===== config.mk =====
export PLATFORM = ihp-sg13g2
export DESIGN_NAME = mem_access_unit
export DESIGN_NICKNAME = d
export VERILOG_FILES = /design/src/rtl/mem_access_unit.sv
export SDC_FILE = /design/constraint.sdc
export NUM_CORES = 1
export LEC_CHECK = 0
export BUFFER_PORTS_ARGS = -buffer_cell sg13g2_buf_2
export CELL_PAD_IN_SITES_DETAIL_PLACEMENT = 1
export CELL_PAD_IN_SITES_GLOBAL_PLACEMENT = 1
export CORE_MARGIN = 25
export CORE_UTILIZATION = 38
export DETAILED_ROUTE_END_ITERATION = 8
export PLACE_DENSITY = 0.81
export SLEW_MARGIN = 5
export SYNTH_ARGS = -nofsm -noshare
export SYNTH_HDL_FRONTEND = slang
export SYNTH_SLANG_ARGS = --single-unit

===== constraint.sdc =====
create_clock -name clk -period 1.2 [get_ports clk]
set_clock_uncertainty 0.05 [all_clocks]
set_input_delay 0.24 -clock clk [delete_from_list [all_inputs] [get_ports clk]]
set_output_delay 0.24 -clock clk [all_outputs]
set_load 0.005 [all_outputs]

===== src/rtl/mem_access_unit.sv =====
// mem_access_unit: memory stage of the 5-stage MIPS pipeline.
// Holds one instruction, issues a single data-bus transaction for memory ops,
// builds store strobes/data, extracts/merges load data and raises AdEL/AdES.
module mem_access_unit #(
    parameter int ADDR_W       = 32,
    parameter bit UNALIGNED_EN = 1'b1,
    parameter bit ALIGN_CHECK  = 1'b1
) (
    input  logic              clk,
    input  logic              reset,
    input  logic              flush,
    input  logic              in_valid,
    output logic              in_ready,
    input  logic [3:0]        in_op,
    input  logic [ADDR_W-1:0] in_addr,
    input  logic [31:0]       in_rt,
    input  logic [31:0]       in_val,
    input  logic [ADDR_W-1:0] in_pc,
    input  logic [4:0]        in_dst,
    input  logic              in_wen,
    input  logic [5:0]        in_exc,
    output logic              dreq_valid,
    output logic [ADDR_W-1:0] dreq_addr,
    output logic [1:0]        dreq_size,
    output logic [3:0]        dreq_strobe,
    output logic [31:0]       dreq_data,
    input  logic              dresp_addr_ok,
    input  logic              dresp_data_ok,
    input  logic [31:0]       dresp_data,
    output logic              out_valid,
    input  logic              out_ready,
    output logic [ADDR_W-1:0] out_pc,
    output logic [4:0]        out_dst,
    output logic              out_wen,
    output logic [31:0]       out_val,
    output logic [5:0]        out_exc,
    output logic [ADDR_W-1:0] out_badvaddr
);

    localparam logic [3:0] OP_NONE = 4'd0,  OP_LB  = 4'd1,  OP_LBU = 4'd2,
                           OP_LH   = 4'd3,  OP_LHU = 4'd4,  OP_LW  = 4'd5,
                           OP_SB   = 4'd6,  OP_SH  = 4'd7,  OP_SW  = 4'd8,
                           OP_LWL  = 4'd9,  OP_LWR = 4'd10, OP_SWL = 4'd11,
                           OP_SWR  = 4'd12;
    localparam logic [1:0] MSIZE1 = 2'd0, MSIZE2 = 2'd1, MSIZE4 = 2'd2;
    localparam logic [5:0] EXC_ADEL = 6'b100100, EXC_ADES = 6'b100101;

    typedef enum logic [2:0] {S_IDLE, S_REQ, S_WAIT, S_DONE, S_DRAIN} state_t;
    state_t state_reg, state_next;

    // Decoded view of the incoming instruction
    logic [3:0]        op_eff;
    logic              dec_load, dec_store, dec_byte, dec_half, dec_word, dec_unal;
    logic              misaligned, dec_go_req;
    logic [ADDR_W-1:0] addr_eff, req_addr, badv_calc;
    logic [1:0]        req_size, k_in;
    logic [3:0]        req_strobe;
    logic [31:0]       req_data;
    logic [5:0]        exc_calc;
    logic [4:0]        sh_lo, sh_hi;

    // Held instruction
    logic [3:0]        op_reg;
    logic [1:0]        k_reg;
    logic [31:0]       rt_reg, val_reg;
    logic [ADDR_W-1:0] pc_reg, badv_reg, dreq_addr_reg;
    logic [4:0]        dst_reg;
    logic              wen_reg;
    logic [5:0]        exc_reg;
    logic [1:0]        dreq_size_reg;
    logic [3:0]        dreq_strobe_reg;
    logic [31:0]       dreq_data_reg;

    // Load extraction
    logic [4:0]        ld_sh_lo, ld_sh_hi;
    logic [7:0]        ld_byte;
    logic [15:0]       ld_half;
    logic [31:0]       load_val;
    logic              load_op;

    logic accept, capture;

    // Decode incoming op: exception, bus address/size, store strobe and data
    always_comb begin
        op_eff = in_op;
        if (in_op > OP_SWR || (!UNALIGNED_EN && in_op >= OP_LWL))
            op_eff = OP_NONE;
        dec_byte  = op_eff inside {OP_LB, OP_LBU, OP_SB};
        dec_half  = op_eff inside {OP_LH, OP_LHU, OP_SH};
        dec_word  = op_eff inside {OP_LW, OP_SW};
        dec_unal  = op_eff inside {OP_LWL, OP_LWR, OP_SWL, OP_SWR};
        dec_load  = op_eff inside {OP_LB, OP_LBU, OP_LH, OP_LHU, OP_LW, OP_LWL, OP_LWR};
        dec_store = op_eff inside {OP_SB, OP_SH, OP_SW, OP_SWL, OP_SWR};

        // Without the alignment check, misaligned addresses are silently truncated
        addr_eff = in_addr;
        if (!ALIGN_CHECK) begin
            if (dec_half) addr_eff[0] = 1'b0;
            if (dec_word) addr_eff[1:0] = 2'b00;
        end
        misaligned = ALIGN_CHECK &&
                     ((dec_half && in_addr[0]) || (dec_word && in_addr[1:0] != 2'b00));

        exc_calc  = 6'd0;
        badv_calc = '0;
        if (in_exc[5]) begin
            exc_calc  = in_exc;
            badv_calc = in_pc;
        end else if (misaligned) begin
            exc_calc  = dec_load ? EXC_ADEL : EXC_ADES;
            badv_calc = in_addr;
        end
        dec_go_req = (dec_load || dec_store) && !exc_calc[5];

        k_in     = addr_eff[1:0];
        sh_lo    = {k_in, 3'b000};
        sh_hi    = {2'd3 - k_in, 3'b000};
        req_addr = dec_unal ? {addr_eff[ADDR_W-1:2], 2'b00} : addr_eff;
        req_size = dec_byte ? MSIZE1 : (dec_half ? MSIZE2 : MSIZE4);

        req_strobe = 4'b0000;
        req_data   = 32'd0;
        case (op_eff)
            OP_SB:   begin req_strobe = 4'b0001 << k_in; req_data = {4{in_rt[7:0]}}; end
            OP_SH:   begin req_strobe = k_in[1] ? 4'b1100 : 4'b0011; req_data = {2{in_rt[15:0]}}; end
            OP_SW:   begin req_strobe = 4'b1111; req_data = in_rt; end
            OP_SWL:  begin req_strobe = 4'b1111 >> (2'd3 - k_in); req_data = in_rt >> sh_hi; end
            OP_SWR:  begin req_strobe = 4'b1111 << k_in; req_data = in_rt << sh_lo; end
            default: ;
        endcase
    end

    // Extract/merge the returned bus word for the held load
    always_comb begin
        ld_sh_lo = {k_reg, 3'b000};
        ld_sh_hi = {2'd3 - k_reg, 3'b000};
        ld_byte  = dresp_data[ld_sh_lo +: 8];
        ld_half  = k_reg[1] ? dresp_data[31:16] : dresp_data[15:0];
        load_val = dresp_data;
        load_op  = 1'b1;
        case (op_reg)
            OP_LB:   load_val = {{24{ld_byte[7]}}, ld_byte};
            OP_LBU:  load_val = {24'd0, ld_byte};
            OP_LH:   load_val = {{16{ld_half[15]}}, ld_half};
            OP_LHU:  load_val = {16'd0, ld_half};
            OP_LW:   load_val = dresp_data;
            OP_LWL:  load_val = (dresp_data << ld_sh_hi) | (rt_reg & ~(32'hFFFF_FFFF << ld_sh_hi));
            OP_LWR:  load_val = (dresp_data >> ld_sh_lo) | (rt_reg & ~(32'hFFFF_FFFF >> ld_sh_lo));
            default: load_op = 1'b0;
        endcase
    end

    // State register
    always_ff @(posedge clk) begin
        if (reset) state_reg <= S_IDLE;
        else       state_reg <= state_next;
    end

    // Next-state logic and handshake outputs
    always_comb begin
        state_next = state_reg;
        in_ready   = 1'b0;
        dreq_valid = 1'b0;
        out_valid  = 1'b0;
        accept     = 1'b0;
        capture    = 1'b0;
        case (state_reg)
            S_IDLE: begin
                in_ready = 1'b1;
                if (in_valid) begin
                    accept     = 1'b1;
                    state_next = dec_go_req ? S_REQ : S_DONE;
                end
            end
            S_REQ: begin
                dreq_valid = 1'b1;
                if (flush) begin
                    // Only an accepted request with data still pending needs draining
                    state_next = (dresp_addr_ok && !dresp_data_ok) ? S_DRAIN : S_IDLE;
                end else if (dresp_addr_ok) begin
                    if (dresp_data_ok) begin
                        state_next = S_DONE;
                        capture    = 1'b1;
                    end else begin
                        state_next = S_WAIT;
                    end
                end
            end
            S_WAIT: begin
                if (flush) begin
                    state_next = dresp_data_ok ? S_IDLE : S_DRAIN;
                end else if (dresp_data_ok) begin
                    state_next = S_DONE;
                    capture    = 1'b1;
                end
            end
            S_DONE: begin
                out_valid = !flush;
                in_ready  = out_ready;
                // A flush also kills whatever the upstream stage offers this cycle
                if (flush) begin
                    state_next = S_IDLE;
                end else if (out_ready) begin
                    if (in_valid) begin
                        accept     = 1'b1;
                        state_next = dec_go_req ? S_REQ : S_DONE;
                    end else begin
                        state_next = S_IDLE;
                    end
                end
            end
            S_DRAIN: begin
                if (dresp_data_ok) state_next = S_IDLE;
            end
            default: state_next = S_IDLE;
        endcase
    end

    // Instruction holding registers; request fields are frozen at accept
    always_ff @(posedge clk) begin
        if (reset) begin
            op_reg          <= OP_NONE;
            k_reg           <= 2'd0;
            rt_reg          <= 32'd0;
            val_reg         <= 32'd0;
            pc_reg          <= '0;
            badv_reg        <= '0;
            dst_reg         <= 5'd0;
            wen_reg         <= 1'b0;
            exc_reg         <= 6'd0;
            dreq_addr_reg   <= '0;
            dreq_size_reg   <= 2'd0;
            dreq_strobe_reg <= 4'd0;
            dreq_data_reg   <= 32'd0;
        end else if (accept) begin
            op_reg          <= op_eff;
            k_reg           <= k_in;
            rt_reg          <= in_rt;
            val_reg         <= in_val;
            pc_reg          <= in_pc;
            badv_reg        <= badv_calc;
            dst_reg         <= in_dst;
            wen_reg         <= in_wen && !exc_calc[5];
            exc_reg         <= exc_calc;
            dreq_addr_reg   <= req_addr;
            dreq_size_reg   <= req_size;
            dreq_strobe_reg <= req_strobe;
            dreq_data_reg   <= req_data;
        end else if (capture && load_op) begin
            val_reg <= load_val;
        end
    end

    assign dreq_addr    = dreq_addr_reg;
    assign dreq_size    = dreq_size_reg;
    assign dreq_strobe  = dreq_strobe_reg;
    assign dreq_data    = dreq_data_reg;
    assign out_pc       = pc_reg;
    assign out_dst      = dst_reg;
    assign out_wen      = wen_reg;
    assign out_val      = val_reg;
    assign out_exc      = exc_reg;
    assign out_badvaddr = badv_reg;

endmodule


### Yosys cells after proc, flatten, opt, wreduce, memory -nomap -nowiden

Index checks and enable logic that the tools add are counted.

| storage, ports and cells | value |
|---|---|
| register bits | 219 |
| output and inout bits | 181 |
| word-level logic and storage cells | 126 |

| operators by class | value |
|---|---|
| shift-type cells | 10 |
| $lt $le $gt $ge | 1 |
| add/subtract/negate cells | 2 |
| bitwise gates (word level) | 6 |
| reduce and logical (&&, ||, !) cells | 22 |
| eq/ne operators | 28 |
| muxes and demuxes | 43 |

Operator list:

| kind | number |
|---|---|
| 32-bit one-hot mux with 6 select lines | 1 |
| 32-bit one-hot mux with 5 select lines | 1 |
| 32-bit two-way mux | 4 |
| 32-bit AND | 2 |
| 32-bit inverter | 2 |
| 32-bit OR | 2 |
| 32-bit by 5-bit left shift with 32-bit output | 2 |
| 32-bit by 5-bit right shift with 32-bit output | 2 |
| 32-bit by 6-bit variable part select with 8-bit output | 1 |
| 32-bit by 5-bit left shift with 32-bit output (first input constant) | 1 |
| 32-bit by 5-bit right shift with 32-bit output (first input constant) | 1 |
| 3-bit two-way mux | 10 |
| 4-bit == test (second input constant) | 7 |
| 4-bit by 3-bit == test with 1-bit output (second input constant) | 6 |
| 4-bit one-hot mux with 5 select lines | 1 |
| 4-bit by 2-bit == test with 1-bit output (second input constant) | 4 |
| 16-bit two-way mux | 1 |
| 3-bit one-hot mux with 5 select lines | 1 |
| 1-bit two-way mux | 12 |
| 6-bit two-way mux | 2 |
| 2-bit two-way mux | 5 |
| 3-bit != test (second input constant) | 3 |
| 4-bit by 1-bit == test with 1-bit output (second input constant) | 2 |
| 4-bit two-way mux | 2 |
| other kinds (21) | 37 |

### Logic depth before layout (Yosys ltp)

Gate-level depths: netlist (run 1).

| depth | value |
|---|---|
| word-level depth | 15 |
| gate-level depth with buffers | 10 |
| depth with buffers taken out | 6 |

### Worst setup path before layout (run 1)

No wires, ideal clock.

| timing | value |
|---|---|
| path kind | register to register |
| from | register state_reg[1] |
| to | register val_reg[2], in the netlist out_val[2] |
| required time | 1.014 ns |
| arrival time | 1.106 ns |
| period minus slack after synthesis | 1.293 ns |
| path slack | -0.093 ns |
| buffers on the path | 3 |
| cell stages (with the launch flop) | 10 |
| cells stage by stage | dfrbpq_1 > buf_8 > nand3b_1 > and2_2 > or4_1 > buf_4 > buf_8 > a21o_1 > a221oi_1 > a221oi_1 |

| on the way | value |
|---|---|
| word-level cells in the longest chain between the ends | 4 |

Ends and longest elaborated chain:

| what | RTL line | text |
|---|---|---|
| start, declared | 49 | `state_t state_reg, state_next;` |
| start signal, assigned | 156 | `else state_reg <= state_next;` |
| 3-bit by 2-bit == test with 1-bit output or 3-bit by 1-bit == test with 1-bit output (tied branches) | 167 | `case (state_reg)` |
| 1-bit one-hot mux with 2 select lines | 167 |  |
| 1-bit logical AND | 249 | `end else if (capture && load_op) begin` |
| 2-bit nonzero test (no line) | -- |  |
| end signal, assigned | 239 | `val_reg <= in_val;` |
| end signal, assigned | 250 | `val_reg <= load_val;` |
| end, declared | 65 | `logic [31:0] rt_reg, val_reg;` |

Several ways; a longest one is shown, not always the timed one.
A chain may end at the register's enable or synchronous reset.

### Worst setup path after layout (run 1)

| timing | value |
|---|---|
| from | register state_reg[0] |
| to | register exc_reg[0], in the netlist out_exc[0] |

| on the way | value |
|---|---|
| word-level cells in the longest chain between the ends | 2 |

Ends and longest elaborated chain:

| what | RTL line | text |
|---|---|---|
| 3-bit by 2-bit == test with 1-bit output or 3-bit logical NOT (tied branches) | 167 |  |
| 1-bit one-hot mux with 2 select lines * | 167 |  |
| end signal, assigned | 244 | `exc_reg <= exc_calc;` |
| end, declared | 69 | `logic [5:0] exc_reg;` |

Every way passes the cells marked *; elsewhere a longest branch is shown, timed or not.

==> results of run 1 <==
-- cell type report --
class | instances | area, µm²
fill | 4089 | 24230
multi-input combinational | 1132 | 12090
sequential | 219 | 10740
timing repair buffer | 863 | 10680
tie | 219 | 1589
clock buffer | 34 | 1433
inverter | 18 | 101.6
-- where the power goes --
| group | internal, mW | switching (mW) |
|---|---|---|
| logic | 4.27 | 3.75 |
| registers | 11.3 | 0.513 |
| clock network | 3.80 | 2.33 |
| total | 19.3 | 6.60 |
-- cells by family (layout without fill, tap and decap cells) --
| group | after synthesis | after routing |
|---|---|---|
| and+or+nand+nor | 524 | 524 |
| muxes | 51 | 51 |
| DFF | 219 | 219 |
| AOI/OAI and AO/OA | 555 | 555 |
| buffers and inverters | 175 | 915 |
| xor gates and xnor gates | 2 | 2 |
| other | 1 | 219 |
-- layer usage --
| layer | up-vias | global-route usage | wire length (µm) |
|---|---|---|---|
| Metal5 | - | 0 | 120 |
| Metal4 | 14 | 0.009434 | 7168 |
| Metal3 | 778 | 0.1876 | 38570 |
| Metal2 | 7822 | 0.3139 | 49560 |
| Metal1 | 7344 | - | - |
-- critical path, cell delays in order, from the launching register on --
cell and delay (ns):
dfrbpq_2 0.20, nand3_1 0.11, o21ai_1 0.16, and2_2 0.17, buf_8 0.08, buf_16 0.08
buf_16 0.08, buf_2 0.07, buf_8 0.07, o21ai_1 0.06, a21oi_1 0.15
-- synthesized netlist by cell type, drive strengths merged (3+ instances only) --
master | count | share of area
a21o | 13 | 0.0071
a21oi | 225 | 0.088
a221oi | 81 | 0.050
a22oi | 88 | 0.041
and2 | 44 | 0.017
and3 | 3 | 0.0016
buf | 157 | 0.070
dfrbpq | 219 | 0.46
inv | 18 | 0.0042
mux2 | 50 | 0.039
nand2 | 265 | 0.083
nand2b | 19 | 0.0074
nand3 | 16 | 0.0062
nand3b | 8 | 0.0043
nand4 | 9 | 0.0042
nor2 | 85 | 0.027
nor2b | 37 | 0.014
nor3 | 23 | 0.0092
nor4 | 4 | 0.0023
o21ai | 148 | 0.057
or2 | 7 | 0.0027
-- metrics by stage --
step,instances,power (mW)
final,2485,25.93
after global placement,2401,16.82
after detailed placement,2404,17.06
after global routing,2485,26.80
after floorplan,1745,14.22
after CTS,2459,24.22
-- how the worst max path moves through the flow --
stage	startpoint	to	slack, ns	depth (start not counted)
floorplan	flush	out_val[2]	-0.09	9
global placement	out_ready	out_dst[3]	-0.36	9
detailed placement	out_ready	dreq_addr[9]	-0.54	10
CTS	state_reg[0]	dreq_data[11]	-0.22	9
global route	state_reg[0]	dreq_data[17]	-0.35	9
finish	state_reg[0]	out_exc[0]	-0.26	10
-- repair_timing --
item                       4_1_cts  5_1_grt
setup endpoints to repair      220      220
pin swaps                       81      107
resized for setup              235      282
gates cloned                     0        0
hold buffers                     0        0
setup buffers                   23       29
==> flow_summary.ini, run 1 <==
[placed_design]
place_area_um2 = 31100
dpl_worst_slack_ns = -0.5397
place.port_buffers = 363
gp_congestion = 0.5970
post-dp-hpwl_um = 70140

[yosys]
combinational_family_with_the_most_area_after_synthesis = compound AO/OA/AOI/OAI gates
xor_xnor_fraction_of_synth_area = 0.001241
synth_flop_cell = dfrbpq_1
synth.cell_area_um2 = 23400
synthesis.area_per_instance_um2 = 15.33
post_synth_mux_area_share = 0.04040
gate_count_post_synth = 1527
share_of_synthesized_area_occupied_by_flip_flops_and_latches = 0.4585
yosys_register_bits = 219
post_synth_and_or_nand_nor_area_fraction = 0.1815
netlist-cell-type-count = 39
synth.yosys.warnings = 1
synth-compound-area-share = 0.2436

[final_layout]
most-common-layout-cells = buf_2 (432), buf_1 (270), tiehi (219)
diodes = 0
design_area_um2 = 36630
finish.net_count = 2669
final_util = 0.6019
layout-area-overhead-vs-synth_pct = 56.51
drive_gt1_frac = 0.3658
final_common_cell = buf_2

[setup_path]
crit_fanout = 6
worstSetupPathType = flop to flop
r2r_start = state_reg[0]
rr_worst_depth = 10
critical_path_required_ns = 1.31
crit_path_start_kind = flop
critical_path_capture_point_type = flop
cp_data_arrival_time_ns = 1.56
r2r-end = out_exc[0]
timing.reg2reg.setup_slack_ns = -0.26

[floorplan]
floorplan.die_area_um2 = 88910
well_tap_count = 0
initial_utilization = 0.3846
coreArea_um2 = 60860
die_height_um = 298.2
die_width_um = 298.2
io-pin-count = 364
rows = 65

[power]
vdd_ir_drop_max_mv = 17.64
cellPowerDensity_nw_per_um2 = 707.8
p_leak_nw = 1542

[sta]
worst_slack_ns = -0.2556
max_clock_freq_mhz = 687.0
setup_repair_after_global_routing_missed_its_margin = yes
setup_viol = 219
timing.final.hold_violations = 0
tightest_slew_margin_relative_to_the_limit = 0.8741
worst_pin_slew_ns = 0.3156
final.period_utilization = 1.213
drv_slew = 0
drv_fanout = 0
finalSetupTns_ns = -32.89
min_period_ns = 1.456
final.hold.worst_slack_ns = 0.04813

[global_route]
initial_antenna_violation_count = 0
first_pass_grt_wire_length_um = 126100
gr-usage-all-layers = 0.1242
vias_in_the_first_global_route = 15680
grt_start_max_net_pins = 9
overflow = 0

[detailed_routing]
route.antenna.remaining_nets = 0
vias_per_cell = 6.422
route.detailed.drc = 0
drt_first_iter_violations = 1310
detail_route.first_pass.iterations = 4
dr_total_vias = 15960
routed_wirelength_um = 95430
wl_per_cell_um = 38.40

[worst_hold_path]
min_delay_path_depth = 3
hold_path_end = out_dst[1]
timing.hold.worst.start = in_dst[1]
hold_crit_path_type = primary input to flop

[status]
violations_in_the_final_reports = negative setup slack
run_status = finished with violations

[clock_tree]
worst_path_clk_slew_ns = 0.03
ctsRootBufferMaster = buf_8
cts-buffers-inserted = 33
insertion_delay_ns = 0.31
clock_sinks = 219
htree_levels = 2
tritoncts_clock_tree = done
clock_tree.buffer_depth = 3

[job]
maximum_capacitance_violations = 0
Power figures use the tool's default switching activity.
==> inputs of run 2 (changes only) <==
- CORE_MARGIN: 25 -> unset
- GPL_TIMING_DRIVEN: unset -> 0
- REMOVE_ABC_BUFFERS: unset -> 1
==> run 2 against run 1 <==
Net effect:
- the flow still finishes with violations (negative setup slack)
- sequential power about the same
- wire length decreased by 5.9%
- critical path depth up 2
- via count decreased by 5.0%
- clock power shrank 0.8%
- global-route usage grew 0.82 points
- largest cell class unchanged
==> flow_summary.ini, run 2 (same netlist as run 1, synthesis figures left out) <==
[clock_tree]
htree_levels = 2
insertion_delay_ns = 0.32
clock_sinks = 219
cts-buffers-inserted = 33
clock_tree.buffer_depth = 3
tritoncts_clock_tree = done
ctsRootBufferMaster = buf_8
holdBufCountCts = 0
worst_path_clk_slew_ns = 0.03

[setup_path]
cp-startpoint = state_reg[1]
timing.reg2reg.setup_slack_ns = -0.40
r2r-end = dreq_data[11]
r2r_start = state_reg[1]
critical_path_required_ns = 1.33
worstSetupPathType = flop to flop
critical_path_capture_point_type = flop
crit_chain = buf_8, nand3_1, o21ai_1, buf_2, and2_2, buf_8, buf_16, buf_16, buf_16, o21ai_1, a221oi_1, nor2_1
crit_path_start_kind = flop
slowest_delay_ns = 0.22
critical_path.slowest_cell = a221oi_1
rr_worst_depth = 12
crit_fanout = 7
cp_common_cell = buf_16
cp_data_arrival_time_ns = 1.74

[floorplan]
well_tap_count = 0
die_width_um = 283.2
io-pin-count = 364
die_height_um = 283.2
rows = 65
coreArea_um2 = 60860
floorplan.die_area_um2 = 80190
initial_utilization = 0.3846

[final_layout]
non_filler_cells_final = 2342
layout-area-overhead-vs-synth_pct = 55.41
most-common-layout-cells = buf_2 (404), tiehi (219), dfrbpq_1 (210)
diodes = 0
final_common_cell = buf_2
register_area_um2 = 10740
finish.net_count = 2526
drive_gt1_frac = 0.3937
layout.filler_cells = 3971
multiInputGateArea_um2 = 12170

[detailed_routing]
route.antenna.remaining_nets = 0
drt_first_iter_violations = 1144
routed_wirelength_um = 89770
route.detailed.drc = 0
vias_per_cell = 6.476
dr_total_vias = 15170
wl_per_cell_um = 38.33
detail_route.first_pass.iterations = 5

[global_route]
vias_in_the_first_global_route = 15020
gr-usage-all-layers = 0.1325
initial_antenna_violation_count = 0
first_pass_grt_wire_length_um = 121100
grt_start_max_net_pins = 9
overflow = 0

[sta]
max_clock_freq_mhz = 623.3
drv_fanout = 0
timing.final.hold_violations = 0
worst_slack_ns = -0.4043
setup_repair_after_global_routing_missed_its_margin = yes
tightest_slew_margin_relative_to_the_limit = 0.7458
worst_pin_slew_ns = 0.6375
drv_slew = 0
setup_viol = 220
min_period_ns = 1.604
final.period_utilization = 1.337

[power]
cellPowerDensity_nw_per_um2 = 722.8
pwr-share-seq = 0.445
p_comb_frac = 0.324
power.share.clock = 0.231
total_power_mw = 26.29
netSwitchingFraction = 0.2473
p_leak_nw = 1610
vdd_ir_drop_max_mv = 14.31
power_switching_mw = 6.500
power.internal_mw = 19.79

[worst_hold_path]
min_delay_path_depth = 2
hold_path_end = state_reg[2]
hold_crit_path_type = primary input to flop
timing.hold.worst.start = dresp_data_ok

[placed_design]
dpl.cell_count = 2156
post-dp-hpwl_um = 64260
place.port_buffers = 363
gp_congestion = 0.6026

[job]
maximum_capacitance_violations = 0

[status]
run_status = finished with violations
violations_in_the_final_reports = negative setup slack
[run 2: cell types whose count changed in the layout (fill, tap and decap cells not counted), moves of 4 or more]
cell / delta
nor2_1: -12
buf_16: +23
buf_8: -8
buf_2: -28
buf_1: -129
nor2_2: +12
and2_1: -4
a21oi_1: -8
a21oi_2: +8
and2_2: +4
[run 2: how the worst max path moves through the flow]
stage | end | slack [ns] | depth (start not counted)
CTS | out_val[13] | -0.30 | 12
global placement | out_val[9] | -4.76 | 6
global route | dreq_data[11] | -0.47 | 12
floorplan | op_reg[0] | -2.54 | 6
finish | dreq_data[11] | -0.40 | 12
detailed placement | out_exc[0] | -1.35 | 12
[run 2: layer usage]
metal   GRT usage  routed length (µm)
Metal3     0.2095               38440
Metal4    0.01195                6144
Metal5          0                  24
Metal2     0.3205               45160
[run 2: critical path: cells and delay by family, from the launching register on]
| kind | cells | cell delay [ns] |
|---|---|---|
| buf+inv | 6 | 0.50 |
| compound gates | 3 | 0.40 |
| simple gates | 3 | 0.33 |
| flops | 1 | 0.20 |
[run 2: through the flow]
step	hold WS, ns	worst slack, ns	setup TNS (ns)	instance area, µm²	utilization
after global routing	0.02150	-0.4721	-79.09	36370	0.5977
after global placement	0.2316	-4.757	-893.64	26640	0.4377
after floorplan	0.2212	-2.542	-506.86	23340	-
after detailed placement	0.2402	-1.348	-187.76	28120	0.4621
final	0.05553	-0.4043	-57.68	36370	0.5977
after CTS	0.01556	-0.3014	-46.27	32760	0.5383
[run 2: what timing repair did]
item,4_1_cts,5_1_grt
pin swaps,69,176
resized for setup,414,410
setup buffers,82,91
endpoints found under the setup margin,221,222
[run 2: power by group through the flow]
stage / logic, mW / registers [mW] / clock network (mW)
2_1_floorplan: 2.39 / 11.6 / 0
3_3_place_gp: 3.33 / 11.2 / 0
3_5_place_dp: 4.48 / 11.7 / 0
4_1_cts: 6.23 / 11.7 / 6.10
5_1_grt: 8.99 / 11.8 / 6.38
6_report: 8.52 / 11.7 / 6.08
[run 2: cell type report]
cell class                      count  area share
Clock buffer                       34     0.03941
Inverter                           18    0.002943
Multi-Input combinational cell   1132      0.3346
Sequential cell                   219      0.2954
Tie cell                          219     0.04370
Timing Repair Buffer              720      0.2839
==> inputs of run 3 (changes only) <==
- CORE_UTILIZATION: 38 -> 42
- PLACE_DENSITY: 0.81 -> 0.85
- TNS_END_PERCENT: unset -> 100
- clock period: 1.2 -> 1.5 ns (I/O delays scaled with it)
==> run 3 against run 2 <==
Net effect:
- the run still ends with negative setup slack unresolved
- sequential share of layout area is 2.2 points higher
- wire length is 3.3% lower
- critical path type unchanged
- first-iteration DRC count is 17% higher
==> flow_summary.ini, run 3 (same netlist as run 1, synthesis figures left out) <==
[status]
run_status = finished with violations
violations_in_the_final_reports = negative setup slack

[detailed_routing]
route.antenna.remaining_nets = 0
vias_per_cell = 6.605
detail_route.first_pass.iterations = 5
routed_wirelength_um = 86800
dr_total_vias = 15090
drt_first_iter_violations = 1334
wl_per_cell_um = 37.99
route.detailed.drc = 0

[power]
power.internal_mw = 15.05
power_switching_mw = 4.880
vdd_ir_drop_max_mv = 11.13
netSwitchingFraction = 0.2449
p_leak_nw = 1364
pwr-share-seq = 0.469
p_comb_frac = 0.287
cellPowerDensity_nw_per_um2 = 588.2
power.share.clock = 0.244
total_power_mw = 19.93

[setup_path]
slowest_delay_ns = 0.20
crit_path_start_kind = flop
critical_path_required_ns = 1.61
rr_worst_depth = 12
r2r_start = state_reg[0]
r2r-end = out_val[8]
crit_chain = buf_8, or2_1, o21ai_1, buf_1, nand2_2, buf_8, buf_8, buf_2, buf_4, nand3_1, nor2b_1, a221oi_1
worstSetupPathType = flop to flop
cp_data_arrival_time_ns = 1.73
crit_buf_inv = 6
cell_family_with_the_largest_share_of_critical_path_delay = buffers and inverters
crit_fanout = 8
cp_common_cell = buf_8
critical_path.slowest_cell = dfrbpq_2
critical_path_capture_point_type = flop
timing.reg2reg.setup_slack_ns = -0.12

[placed_design]
place_area_um2 = 28130
dpl.cell_count = 2157
dpl_worst_slack_ns = -0.7860
gp_congestion = 0.6007
post-dp-hpwl_um = 63370
place.port_buffers = 363

[global_route]
grt_start_max_net_pins = 9
overflow = 0
initial_antenna_violation_count = 0
vias_in_the_first_global_route = 14900
gr-usage-all-layers = 0.1400
first_pass_grt_wire_length_um = 117700

[job]
maximum_capacitance_violations = 0

[floorplan]
die_width_um = 271.1
io-pin-count = 364
coreArea_um2 = 55230
die_height_um = 271.1
initial_utilization = 0.4237
well_tap_count = 0
floorplan.die_area_um2 = 73470
rows = 62

[final_layout]
finish.net_count = 2469
most-common-layout-cells = buf_2 (390), nand2_1 (227), tiehi (219)
design_area_um2 = 33880
final_common_cell = buf_2
layout.filler_cells = 3651
layout-area-overhead-vs-synth_pct = 44.75
non_filler_cells_final = 2285
drive_gt1_frac = 0.3028
diodes = 0
final_util = 0.6133

[worst_hold_path]
hold_crit_path_type = primary input to flop
min_delay_path_depth = 2
hold_path_end = state_reg[2]
timing.hold.worst.start = dresp_data_ok

[clock_tree]
cts-buffers-inserted = 33
htree_levels = 2
clock_sinks = 219
worst_path_clk_slew_ns = 0.03
ctsRootBufferMaster = buf_8
tritoncts_clock_tree = done
insertion_delay_ns = 0.31
clock_tree.buffer_depth = 3

[sta]
setup_repair_after_global_routing_missed_its_margin = yes
timing.final.hold_violations = 0
drv_slew = 0
tightest_slew_margin_relative_to_the_limit = 0.8703
drv_fanout = 0
worst_pin_slew_ns = 0.3253
final.hold.worst_slack_ns = 0.1112
setup_viol = 30
finalSetupTns_ns = -1.071
min_period_ns = 1.620
final.period_utilization = 1.080
worst_slack_ns = -0.1200
max_clock_freq_mhz = 617.3
==> run 3: worst max-delay path by stage <==
| stage | startpoint | to | slack [ns] | depth (start not counted) |
|---|---|---|---|---|
| 3_3_place_gp | out_ready | dreq_data[22] | -4.53 | 6 |
| 5_1_grt | op_reg[3] | out_val[8] | -0.17 | 9 |
| 6_report | state_reg[0] | out_val[8] | -0.12 | 12 |
| 4_1_cts | state_reg[1] | out_val[8] | -0.07 | 13 |
| 2_1_floorplan | state_reg[0] | op_reg[0] | -2.24 | 6 |
| 3_5_place_dp | k_reg[1] | out_val[27] | -0.79 | 11 |
==> run 3: layout make-up <==
cell class	count	area [µm²]	area share
clock buffer	34	1433	0.04231
sequential	219	10740	0.3171
tie	219	1589	0.04692
multi-input combinational	1132	11380	0.3358
inverter	18	107.1	0.003160
timing repair buffer	663	8627	0.2547
==> run 3: power by group through the flow <==
stage	sequential (mW)	combinational [mW]	clock (mW)
floorplan	9.36	1.98	0
global placement	9.09	3.05	0
detailed placement	9.37	3.57	0
CTS	9.32	4.56	4.86
global route	9.40	6.07	5.11
finish	9.35	5.72	4.86
==> run 3: timing repair <==
| item | CTS | global route |
|---|---|---|
| setup buffers | 68 | 40 |
| gates resized for setup | 294 | 223 |
| hold buffers | 0 | 0 |
| setup endpoints to repair | 217 | 187 |
| pin swaps | 42 | 61 |
==> run 3: metal layers <==
metal / GRT usage / wire length [µm] / vias to the layer above
Metal1: - / - / 6941
Metal2: 0.3427 / 43010 / 7404
Metal3: 0.2187 / 37110 / 734
Metal4: 0.01175 / 6627 / 14
Metal5: 0 / 54 / -
